File: src/rtl/enc_pkg.sv
// Shared constants, FSM state type and the 4:2 priority helper for the 64-line drain encoder.
package enc_pkg;

  localparam int N     = 64;
  localparam int IDX_W = 6;

  typedef enum logic {
    IDLE = 1'b0,
    EMIT = 1'b1
  } state_t;

  // Index of the lowest set bit of a 4-bit group; 0 when the group is empty.
  function automatic logic [1:0] prio4(input logic [3:0] v);
    logic [1:0] r;
    r = 2'd0;
    if (v[0])      r = 2'd0;
    else if (v[1]) r = 2'd1;
    else if (v[2]) r = 2'd2;
    else if (v[3]) r = 2'd3;
    return r;
  endfunction

endpackage

File: src/rtl/prio_enc64.sv
// Combinational lowest-set-bit encoder: three levels of 4:2 priority stages,
// mirroring the three 2-bit index groups of the 6:64 decoder.
module prio_enc64
  import enc_pkg::*;
(
  input  logic [63:0] vec,
  output logic [5:0]  idx,
  output logic        found
);

  logic [15:0]      any1;
  logic [15:0][1:0] sub1;
  logic [3:0]       any2;
  logic [3:0][3:0]  sub2;
  logic [1:0]       sel3;

  generate
    for (genvar gi = 0; gi < 16; gi++) begin : g_lvl1
      assign any1[gi] = |vec[4*gi +: 4];
      assign sub1[gi] = prio4(vec[4*gi +: 4]);
    end

    for (genvar gi = 0; gi < 4; gi++) begin : g_lvl2
      logic [3:0][1:0] grp;
      logic [1:0]      sel;
      assign grp          = sub1[4*gi +: 4];
      assign sel          = prio4(any1[4*gi +: 4]);
      assign any2[gi]     = |any1[4*gi +: 4];
      assign sub2[gi]     = {sel, grp[sel]};
    end
  endgenerate

  assign sel3  = prio4(any2);
  assign idx   = {sel3, sub2[sel3]};
  assign found = |any2;

endmodule

File: src/rtl/encoder64_drain.sv
// Drains a 64-bit request vector as a stream of set-bit indices, lowest first,
// one beat per set bit with valid/ready handshaking on both sides.
module encoder64_drain #(
  parameter int N     = 64,
  parameter int IDX_W = 6
) (
  input  logic             clk,
  input  logic             reset,
  input  logic             in_valid,
  output logic             in_ready,
  input  logic [N-1:0]     req,
  output logic             out_valid,
  input  logic             out_ready,
  output logic [IDX_W-1:0] idx,
  output logic             last,
  output logic             busy
);
  import enc_pkg::*;

  state_t           state;
  logic [N-1:0]     pending;
  logic [N-1:0]     enc_in;
  logic [N-1:0]     enc_rest;
  logic [IDX_W-1:0] enc_idx;
  logic             enc_found;

  // One shared encoder: sees the fresh request in IDLE, the leftovers in EMIT.
  assign enc_in   = (state == IDLE) ? req : pending;
  assign enc_rest = enc_in & (enc_in - N'(1));

  prio_enc64 u_prio (
    .vec   (enc_in),
    .idx   (enc_idx),
    .found (enc_found)
  );

  assign in_ready = (state == IDLE);
  assign busy     = (state == EMIT);

  always_ff @(posedge clk) begin
    if (reset) begin
      state     <= IDLE;
      pending   <= '0;
      idx       <= '0;
      last      <= 1'b0;
      out_valid <= 1'b0;
    end else begin
      case (state)
        IDLE: begin
          if (in_valid && enc_found) begin
            idx       <= enc_idx;
            pending   <= enc_rest;
            last      <= (enc_rest == '0);
            out_valid <= 1'b1;
            state     <= EMIT;
          end
        end
        EMIT: begin
          if (out_ready) begin
            if (last) begin
              out_valid <= 1'b0;
              last      <= 1'b0;
              state     <= IDLE;
            end else begin
              idx     <= enc_idx;
              pending <= enc_rest;
              last    <= (enc_rest == '0);
            end
          end
        end
        default: state <= IDLE;
      endcase
    end
  end

endmodule

File: config.mk
export PLATFORM = asap7
export DESIGN_NAME = encoder64_drain
export DESIGN_NICKNAME = d
export VERILOG_FILES = /design/src/rtl/enc_pkg.sv /design/src/rtl/prio_enc64.sv /design/src/rtl/encoder64_drain.sv
export SDC_FILE = /design/constraint.sdc
export NUM_CORES = 1
export LEC_CHECK = 0
export BUFFER_PORTS_ARGS = -buffer_cell BUFx4_ASAP7_75t_R
export CAP_MARGIN = 40
export CORE_ASPECT_RATIO = 1.4
export CORE_MARGIN = 1
export CORE_UTILIZATION = 61
export CORNER = WC
export CTS_CLUSTER_DIAMETER = 30
export DETAILED_ROUTE_END_ITERATION = 7
export PLACE_DENSITY = 0.83
export SLEW_MARGIN = 20
export SYNTH_ARGS = -nofsm -noshare
export SYNTH_HDL_FRONTEND = slang
export SYNTH_SLANG_ARGS = --single-unit
File: constraint.sdc
# times in ps, capacitances in fF
create_clock -name clk -period 880 [get_ports clk]
set_input_delay 132 -clock clk [delete_from_list [all_inputs] [get_ports clk]]
set_output_delay 132 -clock clk [all_outputs]
set_load 1 [all_outputs]
* After elaboration in Yosys (flattened, before gate mapping) *
Cells that the tools add are included.
W data, S select, Z words.

storage, ports and cells
  register bits = 73
  input bits = 68
  output and inout port bits = 10
  word-level logic and storage cells = 158

operators by class
  add/subtract/negate cells = 1
  order comparisons = 5
  equality and inequality tests = 4
  muxes and demuxes = 115
  bitwise logic cells = 2
  reductions and logical operators = 26

operator list
  operator                 count
  $mux W64                 4
  $mux W2                  88
  $pmux W64 S2             1
  $and A64 B64 Y64         1
  $logic_not A64 Y1        1
  $reduce_or A16 Y1        4
  $reduce_or A4 Y1         16
  $reduce_or A64 Y1        1
  $sub A64 B1 Y64 const B  1
  $mux W6                  3
  $bmux W2 S2              4
  $lt A2 B3 Y1 const B     5
  $pmux W6 S2              1
  $mux W1                  9
  $bmux W4 S2              1
  $ne A2 B2 Y1 const B     3
  $pmux W1 S2              3
  $reduce_and A3 Y1        2
  $mux W4                  1
  $ne A2 B1 Y1 const B     1
  $reduce_and A2 Y1        1
  $logic_and A1 B1 Y1      1
  $not A1 Y1               1

* Logic depth before layout (Yosys ltp) *
Gate-level depths: netlist of the first run.

  depth after elaboration = 13
  depth in mapped cells = 15
  depth with buffers taken out = 10

* Hierarchy *
Synthesis of the first run repeated with hierarchy kept, for this count alone.

second synthesis, totals
  cell total of the unflattened synthesis = 1022
  area total of the unflattened synthesis = 109.088 µm²

by module, submodules not included
  module           times used  cells an instance  area each (µm²)  sequential area each (µm²)
  encoder64_drain  1           850                93.458           20.995
  prio_enc64       1           172                15.630           0.000

* Worst setup path after synthesis of the first run *
OpenSTA, ideal clock, no wires.

  path kind = reg-to-reg
  from = register state, in the netlist busy
  to = register last
  library setup time = 29.9 ps
  data arrival time = 693.2 ps
  required time = 850.1 ps
  slack = 156.9 ps
  cell stages (with the launch flop) = 12
  buffers on the path = 2
  period minus slack after synthesis = 723.1 ps
  path through = DFFHQNx1 > BUFx6f > OR3x1 > AO222x2 > OR4x1 > BUFx3 > OA21x2 > OR4x1 > OR5x1 > OR5x1 > OR4x1 > AOI21x1

on the way
  longest elaborated chain between the ends = 7
  elaborated cells between the ends (all ways) = 14
  classes of those cells = 1 x add/sub; 2 x eq/ne; 5 x mux; 2 x bitwise; 4 x reduce/logical

ends and longest elaborated chain
  element                 line                                          RTL
  start, declared         encoder64_drain.sv:20                         state_t state;
  start signal, assigned  encoder64_drain.sv:42                         state <= IDLE;
  start signal, assigned  encoder64_drain.sv:55                         state <= EMIT;
  start signal, assigned  encoder64_drain.sv:63                         state <= IDLE;
  $mux W64                encoder64_drain.sv:28                         assign enc_in = (state == IDLE) ? req : pending;
  $sub A64 B1 Y64         encoder64_drain.sv:29                         assign enc_rest = enc_in & (enc_in - N'(1));
  $and A64 B64 Y64        encoder64_drain.sv:29
  $logic_not A64 Y1       encoder64_drain.sv:53, encoder64_drain.sv:67
  $mux W1                 encoder64_drain.sv:60                         if (last) begin
  $mux W1                 encoder64_drain.sv:59                         if (out_ready) begin
  $pmux W1 S2             encoder64_drain.sv:48                         case (state)
  end signal, assigned    encoder64_drain.sv:53                         last <= (enc_rest == '0);
  end signal, assigned    encoder64_drain.sv:67                         last <= (enc_rest == '0);
  end, declared           encoder64_drain.sv:15                         output logic last,

Parallel ways exist; a longest one is shown, timed or not. The select of a mux whose other input is x is not followed.
A chain may end at the register's enable or synchronous reset.

* Worst setup path after layout of the first run *
  from = register state, in the netlist busy
  to = register pending[10]

on the way
  longest elaborated chain between the ends = 6
  elaborated cells between the ends (all ways) = 14
  classes of those cells = 1 x add/sub; 3 x eq/ne; 5 x mux; 2 x bitwise; 3 x reduce/logical

ends and longest elaborated chain
  element               line                   RTL
  $mux W64              encoder64_drain.sv:28
  $sub A64 B1 Y64       encoder64_drain.sv:29
  $and A64 B64 Y64      encoder64_drain.sv:29
  $mux W64              encoder64_drain.sv:60
  $mux W64              encoder64_drain.sv:59
  $pmux W64 S2          encoder64_drain.sv:48
  end signal, assigned  encoder64_drain.sv:52  pending <= enc_rest;
  end signal, assigned  encoder64_drain.sv:66  pending <= enc_rest;
  end, declared         encoder64_drain.sv:21  logic [N-1:0] pending;

Parallel ways exist; a longest one is shown, timed or not. The select of a mux whose other input is x is not followed.

==> impl_metrics.yaml, run 1 <==
run_status:
  outcome: "complete, no violations"
die:
  dieWidth_um: 13.2
  core_um2: 171
  dieArea_um2: 232
  initial_core_util: 0.622
  die_y_um: 17.6
  ios: 78
  rows: 57
synth:
  async_reset_ff_frac: 0
  yosys.area.top_type: "DFFHQNx1"
  synth.top_cell.area_share: 0.197
  synth_compound_gate_area_share: 0.348
  netlist_instances: 977
  synth_warnings: 1
  synth_xor_xnor_area_share: 0
  synth_area_per_cell_um2: 0.109
  synth_top_cells_by_area: "DFFHQNx1 (20%), NAND2x1 (9.0%), OR3x1 (7.8%)"
  syn-num-nets: 1045
  synth_commonest_cells: "NAND2x1 (109), OR3x1 (95), BUFx2 (90)"
  yosys.area_share.simple: 0.337
  synth_cell_types: 42
  ys_seq_area_frac: 0.197
  ys_ff_latch: 72
  synth_comb_area_leader: "compound AO/OA/AOI/OAI gates"
  synth_ff_type: "DFFHQNx1"
  synthMostInstantiatedCell: "NAND2x1"
  netlist_area_um2: 107
  synth_fa_ha_area_frac: 0.00370
final_layout:
  antenna_cells: 0
  nFillCells: 968
  nNetsFinal: 1053
  drive_above_1_share: 0.326
  area_delta_synth_final_pct: 6.86
drt:
  vias_per_cell: 8.46
  routed-via-count: 9336
  ant_nets: 0
  dr.pass1.iters: 4
  drt-initial-drc-count: 240
  detail_route.wl_per_cell_um: 2.57
  drcViolationCount: 0
  wl_um: 2840
pwr:
  ir_worst_vdd_uv: 1260
  p_per_area_nw_per_um2: 2330
  leakagePower_nw: 1250
critical_path:
  path_class: "flop to flop"
  path_buf_inv: 3
  crit_chain: "BUFx6f, BUFx6f, OR3x1, AO22x1, OR4x1, OR5x1, NAND2x1, NAND2x1, BUFx5, OA211x2, AO21x1, AND2x2"
  worstSetupPathDepth: 12
  required_ps: 974
  cp_top_family: "simple AND/OR/NAND/NOR gates"
  ff2ff_path_depth: 12
  arrival_ps: 931
  max_stage_delay_ps: 122
  crit_fanout: 45
  startpoint_type: "flop"
  cp_slowest_cell: "DFFHQNx3"
  endpoint_kind: "flop"
global_routing:
  gr-usage-all-layers: 0.146
  grt_max_degree: 46
  overflow: 0
  grt_pass1_vias: 8491
  grt_pass1_wl_um: 4270
cts:
  ctsHoldBuffers: 0
  clkTransAtPathRegs_ps: 37
  cts_tree: "done"
  postCtsSetupRepairBufs: 0
  postCtsResizedCells: 0
  root_buffer: "BUFx4"
  clockBufferDepth: 2
  cts.htree.levels: 3
  clk_latency_ps: 99
  cts.sinks: 72
  cts_buffers: 9
timing:
  slew_headroom: 0.488
  clock_skew_ps: 8.55
  fmax_mhz: 1190
  min_period_over_period: 0.951
  setup_viol: 0
  rsz0062_at_grt: "no"
  hold_viol: 0
  finalMaxSlewViolations: 0
  period_minus_slack_ps: 837
  max_slew.worst_pin.slew_ps: 164
  fin_setup_tns_ps: 0
  holdWs_ps: 82.9
placement:
  gp_congestion: 0.655
  io_buffers: 77
  dp_hpwl_um: 2290
run:
  max_cap_violations: 0
worst_hold_path:
  worstHoldPathCells: 3
  hold_class: "primary input to flop"
==> power by group <==
part / switching [mW] / internal [mW] / total (mW)
logic: 0.0613 / 0.0518 / 0.114
registers: 0.00573 / 0.0862 / 0.0922
clock network: 0.0312 / 0.0273 / 0.0586
==> flip-flops by register name, indices dropped and copies added, names as in the netlist <==
| name | flops |
|---|---|
| idx | 6 |
| pending | 63 |
| last | 1 |
| out_valid | 1 |
| busy | 1 |
==> per-layer routing <==
metal | global-route usage | routed length (um) | up-vias
M6 | 0 | 0 | 0
M3 | 0.336 | 1510 | 816
M1 | - | - | 3495
M7 | 0 | 0 | -
M4 | 0.0340 | 334 | 161
M5 | 0.0661 | 183 | 0
M2 | 0.272 | 818 | 4864
==> stage by stage <==
| step | cells | total power, mW | utilization | worst slack, ps | instance area [um2] |
|---|---|---|---|---|---|
| finish | 1104 | 0.265 | 0.665 | 43.0 | 114 |
| global route | 1104 | 0.271 | 0.665 | 28.0 | 114 |
| CTS | 1102 | 0.262 | 0.663 | 58.7 | 114 |
| detailed placement | 1086 | 0.207 | 0.652 | 64.3 | 112 |
| global placement | 1086 | 0.206 | 0.652 | 75.1 | 112 |
| floorplan | 977 | 0.192 | - | 157 | 107 |
==> worst paths after layout <==
| path | startpoint | slack [ps] | end |
|---|---|---|---|
| min | out_ready | 83 | busy |
| max | busy | 43 | pending[10] |
| max reg2reg | busy | 43 | pending[10] |
| min reg2reg | pending[61] | 85 | pending[61] |
==> layout make-up <==
| class | count | area, um2 | share of cell area |
|---|---|---|---|
| timing repair buffer | 101 | 10.2 | 0.0898 |
| sequential | 72 | 21.0 | 0.185 |
| inverter | 90 | 3.99 | 0.0351 |
| multi-input combinational | 711 | 73.4 | 0.644 |
| clock buffer | 11 | 1.47 | 0.0129 |
| tap | 114 | 3.32 | 0.0292 |
| clock inverter | 5 | 0.437 | 0.00384 |
==> cells in the final DEF (no fill, tap or decap), types with 5 or more instances in the layout <==
cell type	n
OR4x1	15
AO21x1	72
OR5x1	11
AND3x1	22
AND2x2	48
NOR2x1	36
NAND3x1	5
AO32x1	9
INVx1	88
AOI22x1	14
AO22x1	17
NOR3x1	5
AND4x1	10
BUFx4	86
DFFHQNx1	71
BUFx2	12
OR3x1	95
OR2x2	11
BUFx6f	6
AOI211x1	11
OA21x2	61
NAND2x1	109
AOI21x1	29
AND5x1	16
OAI21x1	26
OA211x2	67
==> worst min-delay path, cell delays in order <==
cell	delay, ps
BUFx4	28
AO21x1	29
AOI21x1	14
==> kinds of logic (layout without fill, tap and decap cells) <==
| logic type | Yosys count | after routing |
|---|---|---|
| and+or+nand+nor | 386 | 386 |
| adders and majority gates | 3 | 3 |
| AOI/OAI and AO/OA | 322 | 322 |
| DFF | 72 | 72 |
| buffers and inverters | 194 | 207 |
(Power assumes the default switching activity.)
==> run 2: changes to the inputs <==
CORE_UTILIZATION = 60   (was 61)
CTS_CLUSTER_SIZE = 16   (was not set)
PLACE_DENSITY = 0.82   (was 0.83)
RECOVER_POWER = 100   (was not set)
==> impl_metrics.yaml, run 2 (synthesis gave the netlist of run 1 again) <==
timing:
  hold_viol: 0
  period_minus_slack_ps: 865
  slew_headroom: 0.218
  fin_setup_tns_ps: 0
  max_slew.worst_pin.slew_ps: 250
  fmax_mhz: 1160
  finalMaxSlewViolations: 0
  rsz0062_at_grt: "no"
  clock_skew_ps: 6.73
  fin_ws_ps: 14.8
  min_period_over_period: 0.983
  setup_viol: 0
final_layout:
  regArea_um2: 21.0
  nNetsFinal: 1050
  layout_commonest_cell: "NAND2x1"
  drive_above_1_share: 0.324
  multi_input_area_um2: 73.4
  antenna_cells: 0
  area_delta_synth_final_pct: 6.53
  final_cell_area_um2: 113
  largest_register_ffs: 63
  nFillCells: 1007
  mostFrequentLayoutCells: "NAND2x1 (109), OR3x1 (95), INVx1 (88), BUFx4 (86), AO21x1 (72)"
  top_register: "pending"
  reg_top3: "pending x63, idx x6"
critical_path:
  arrival_ps: 939
  crit_fanout: 28
  startpoint_type: "flop"
  endpoint_kind: "flop"
  path_class: "flop to flop"
  required_ps: 954
die:
  die_y_um: 17.8
  rows: 58
  dieWidth_um: 13.3
  ios: 78
  dieArea_um2: 236
  initial_core_util: 0.606
  core_um2: 176
placement:
  io_buffers: 77
  dpl_worst_slack_ps: 38.1
  dp_hpwl_um: 2290
  gp_congestion: 0.652
  dpl-instance-area_um2: 112
global_routing:
  gr-usage-all-layers: 0.144
  grt_max_degree: 37
  grt_pass1_wl_um: 4300
  grt_pass1_vias: 8474
  overflow: 0
drt:
  routed-wl-m3_um: 1570
  routed-via-count: 9391
  wl_um: 2860
  wl_m2_um: 804
  drt-initial-drc-count: 273
  ant_nets: 0
  detail_route.wl_per_cell_um: 2.60
  wl_m4_um: 330
  vias_per_cell: 8.52
  drcViolationCount: 0
  dr.pass1.iters: 4
  highest_layer: "M6"
run:
  max_cap_violations: 0
cts:
  clockBufferDepth: 2
  root_buffer: "BUFx4"
  cts.sinks: 72
  clk_latency_ps: 96
  cts_buffers: 9
  ctsHoldBuffers: 0
  cts.htree.levels: 3
  clkTransAtPathRegs_ps: 35
  cts_tree: "done"
worst_hold_path:
  hold_class: "primary input to flop"
pwr:
  leakagePower_nw: 1240
  ir_worst_vdd_uv: 1060
  p_per_area_nw_per_um2: 2330
run_status:
  outcome: "complete, no violations"
[run 2: cell count changes in the layout (fill, tap and decap cells not counted), sizes merged]
cell / delta
INV: -4
[run 2: report_power, final]
part	switching (mW)	leakage [nW]	internal (mW)
clock network	0.0281	33.8	0.0307
registers	0.00577	203	0.0864
logic	0.0613	1000	0.0514
total	0.0951	1240	0.168
[run 2: layer usage]
layer	track usage	up-vias
M6	0	0
M1	-	3488
M4	0.0296	154
M5	0.0497	7
M7	0	-
M2	0.274	4913
M3	0.339	829
[run 2: layout make-up]
type | instances | area share
multi-input cells | 711 | 0.646
flip-flops and latches | 72 | 0.185
repair buffers | 98 | 0.0866
inverters | 90 | 0.0352
well taps | 116 | 0.0298
clock buffers | 14 | 0.0161
clock inverters | 1 | 0.000642
[run 2: path summary, 6_finish.rpt]
path,startpoint,slack [ps],end,depth (start not counted)
hold reg to reg,pending[61],88,pending[61],1
setup reg to reg,busy,15,pending[9],11
setup / recovery,busy,15,pending[9],11
hold / removal,out_ready,82,busy,3
[run 2: stage by stage]
stage | total power, mW | cells | utilization | hold slack (ps)
6_report | 0.265 | 1102 | 0.645 | 81.5
2_1_floorplan | 0.192 | 977 | - | 81.2
4_1_cts | 0.263 | 1102 | 0.645 | 79.7
3_5_place_dp | 0.207 | 1087 | 0.634 | 87.1
5_1_grt | 0.271 | 1102 | 0.645 | 77.2
3_3_place_gp | 0.206 | 1087 | 0.634 | 84.3
[run 2: critical path, cell delays in order (launching register included)]
cell and delay (ps):
DFFHQNx3 123, BUFx6f 52, BUFx5 72, OR3x1 68, AND2x2 52, OR4x1 103
OR5x1 88, NAND2x1 38, AND2x2 79, BUFx2 79, AO21x1 37, OA211x2 38
[run 2: repair_timing]
action / in CTS / in global routing
setup endpoints to repair: 0 / 1
setup buffers: 0 / 0
resized for setup: 0 / 2
==> run 3: changes to the inputs <==
RECOVER_POWER = not set   (was 100)
==> impl_metrics.yaml, run 3 (synthesis gave the netlist of run 1 again) <==
final_layout:
  mostFrequentLayoutCells: "NAND2x1 (109), OR3x1 (95), INVx1 (88), BUFx4 (86), AO21x1 (72)"
  top_register: "pending"
  reg_top3: "pending x63, idx x6"
  antenna_cells: 0
  nNetsFinal: 1050
  area_delta_synth_final_pct: 6.56
  drive_above_1_share: 0.324
  layout_commonest_cell: "NAND2x1"
  nFillCells: 1008
  largest_register_ffs: 63
die:
  initial_core_util: 0.606
  dieWidth_um: 13.3
  ios: 78
  rows: 58
  dieArea_um2: 236
  core_um2: 176
  die_y_um: 17.8
run:
  max_cap_violations: 0
drt:
  ant_nets: 0
  dr.pass1.iters: 4
  wl_m2_um: 823
  detail_route.wl_per_cell_um: 2.60
  drt-initial-drc-count: 281
  routed-via-count: 9408
  wl_m4_um: 319
  drcViolationCount: 0
  vias_per_cell: 8.54
  routed-wl-m3_um: 1580
  wl_um: 2870
pwr:
  p_total_mw: 0.265
  p_per_area_nw_per_um2: 2340
  leakagePower_nw: 1240
  ir_worst_vdd_uv: 1070
global_routing:
  gr-usage-all-layers: 0.144
  grt_pass1_vias: 8474
  overflow: 0
  grt_max_degree: 37
  grt_pass1_wl_um: 4300
cts:
  cts_buffers: 9
  cts.htree.levels: 3
  clockBufferDepth: 2
  clk_latency_ps: 96
  root_buffer: "BUFx4"
  postCtsSetupRepairBufs: 0
  clkTransAtPathRegs_ps: 35
  cts.sinks: 72
  cts_tree: "done"
  ctsHoldBuffers: 0
  postCtsResizedCells: 0
placement:
  io_buffers: 77
  gp_congestion: 0.652
  dp_hpwl_um: 2290
worst_hold_path:
  worstHoldPathCells: 3
  hold_class: "primary input to flop"
timing:
  min_period_over_period: 0.978
  slew_headroom: 0.213
  setup_viol: 0
  period_minus_slack_ps: 861
  fmax_mhz: 1160
  rsz0062_at_grt: "no"
  finalMaxSlewViolations: 0
  clock_skew_ps: 6.63
  fin_setup_tns_ps: 0
  hold_viol: 0
  max_slew.worst_pin.slew_ps: 252
run_status:
  outcome: "complete, no violations"
critical_path:
  ff2ff_path_depth: 12
  startpoint_type: "flop"
  required_ps: 972
  arrival_ps: 953
  crit_fanout: 28
  endpoint_kind: "flop"
  path_class: "flop to flop"
run 3: critical path, cell delays in order, from the launching register on:
cell,delay [ps]
DFFHQNx3,123
BUFx6f,52
BUFx5,72
OR3x1,68
AND2x2,52
OR4x1,103
OR5x1,88
NAND2x1,37
NAND2x1,25
BUFx3,73
OA211x2,80
AO21x1,34
AND2x2,29
run 3: area by class of cell:
class / instances / area (um2) / area share
multi-input combinational: 711 / 73.4 / 0.646
timing repair buffer: 98 / 9.86 / 0.0868
clock buffer: 14 / 1.82 / 0.0161
sequential: 72 / 21.0 / 0.185
tap: 116 / 3.38 / 0.0298
inverter: 90 / 3.99 / 0.0352
clock inverter: 1 / 0.0729 / 0.000642
run 3: path summary, 6_finish.rpt:
kind	startpoint	slack, ps	to
hold reg to reg	pending[61]	88	pending[61]
setup / recovery	busy	19	pending[10]
hold / removal	out_ready	82	busy
setup reg to reg	busy	19	pending[10]
run 3: power by group:
| part | switching (mW) | internal, mW |
|---|---|---|
| clock | 0.0282 | 0.0307 |
| combinational | 0.0614 | 0.0515 |
| sequential | 0.00577 | 0.0864 |
| total | 0.0954 | 0.169 |
run 3: per-stage QoR:
stage	std cells	hold WS (ps)	util	setup slack, ps	instance area (um2)
6_report	1102	81.7	0.645	19.3	114
5_1_grt	1102	77.2	0.645	4.74	114
2_1_floorplan	977	81.2	-	157	107
3_3_place_gp	1087	84.3	0.634	52.0	112
4_1_cts	1102	79.7	0.645	30.2	113
3_5_place_dp	1087	87.1	0.634	38.1	112
run 3: layer usage:
metal	up-vias	GRT usage	part of all wire
M1	3488	-	-
M2	4956	0.274	0.29
M3	813	0.339	0.55
M4	147	0.0296	0.11
M5	4	0.0497	0.050
M6	0	0	0.00035
M7	-	0	0
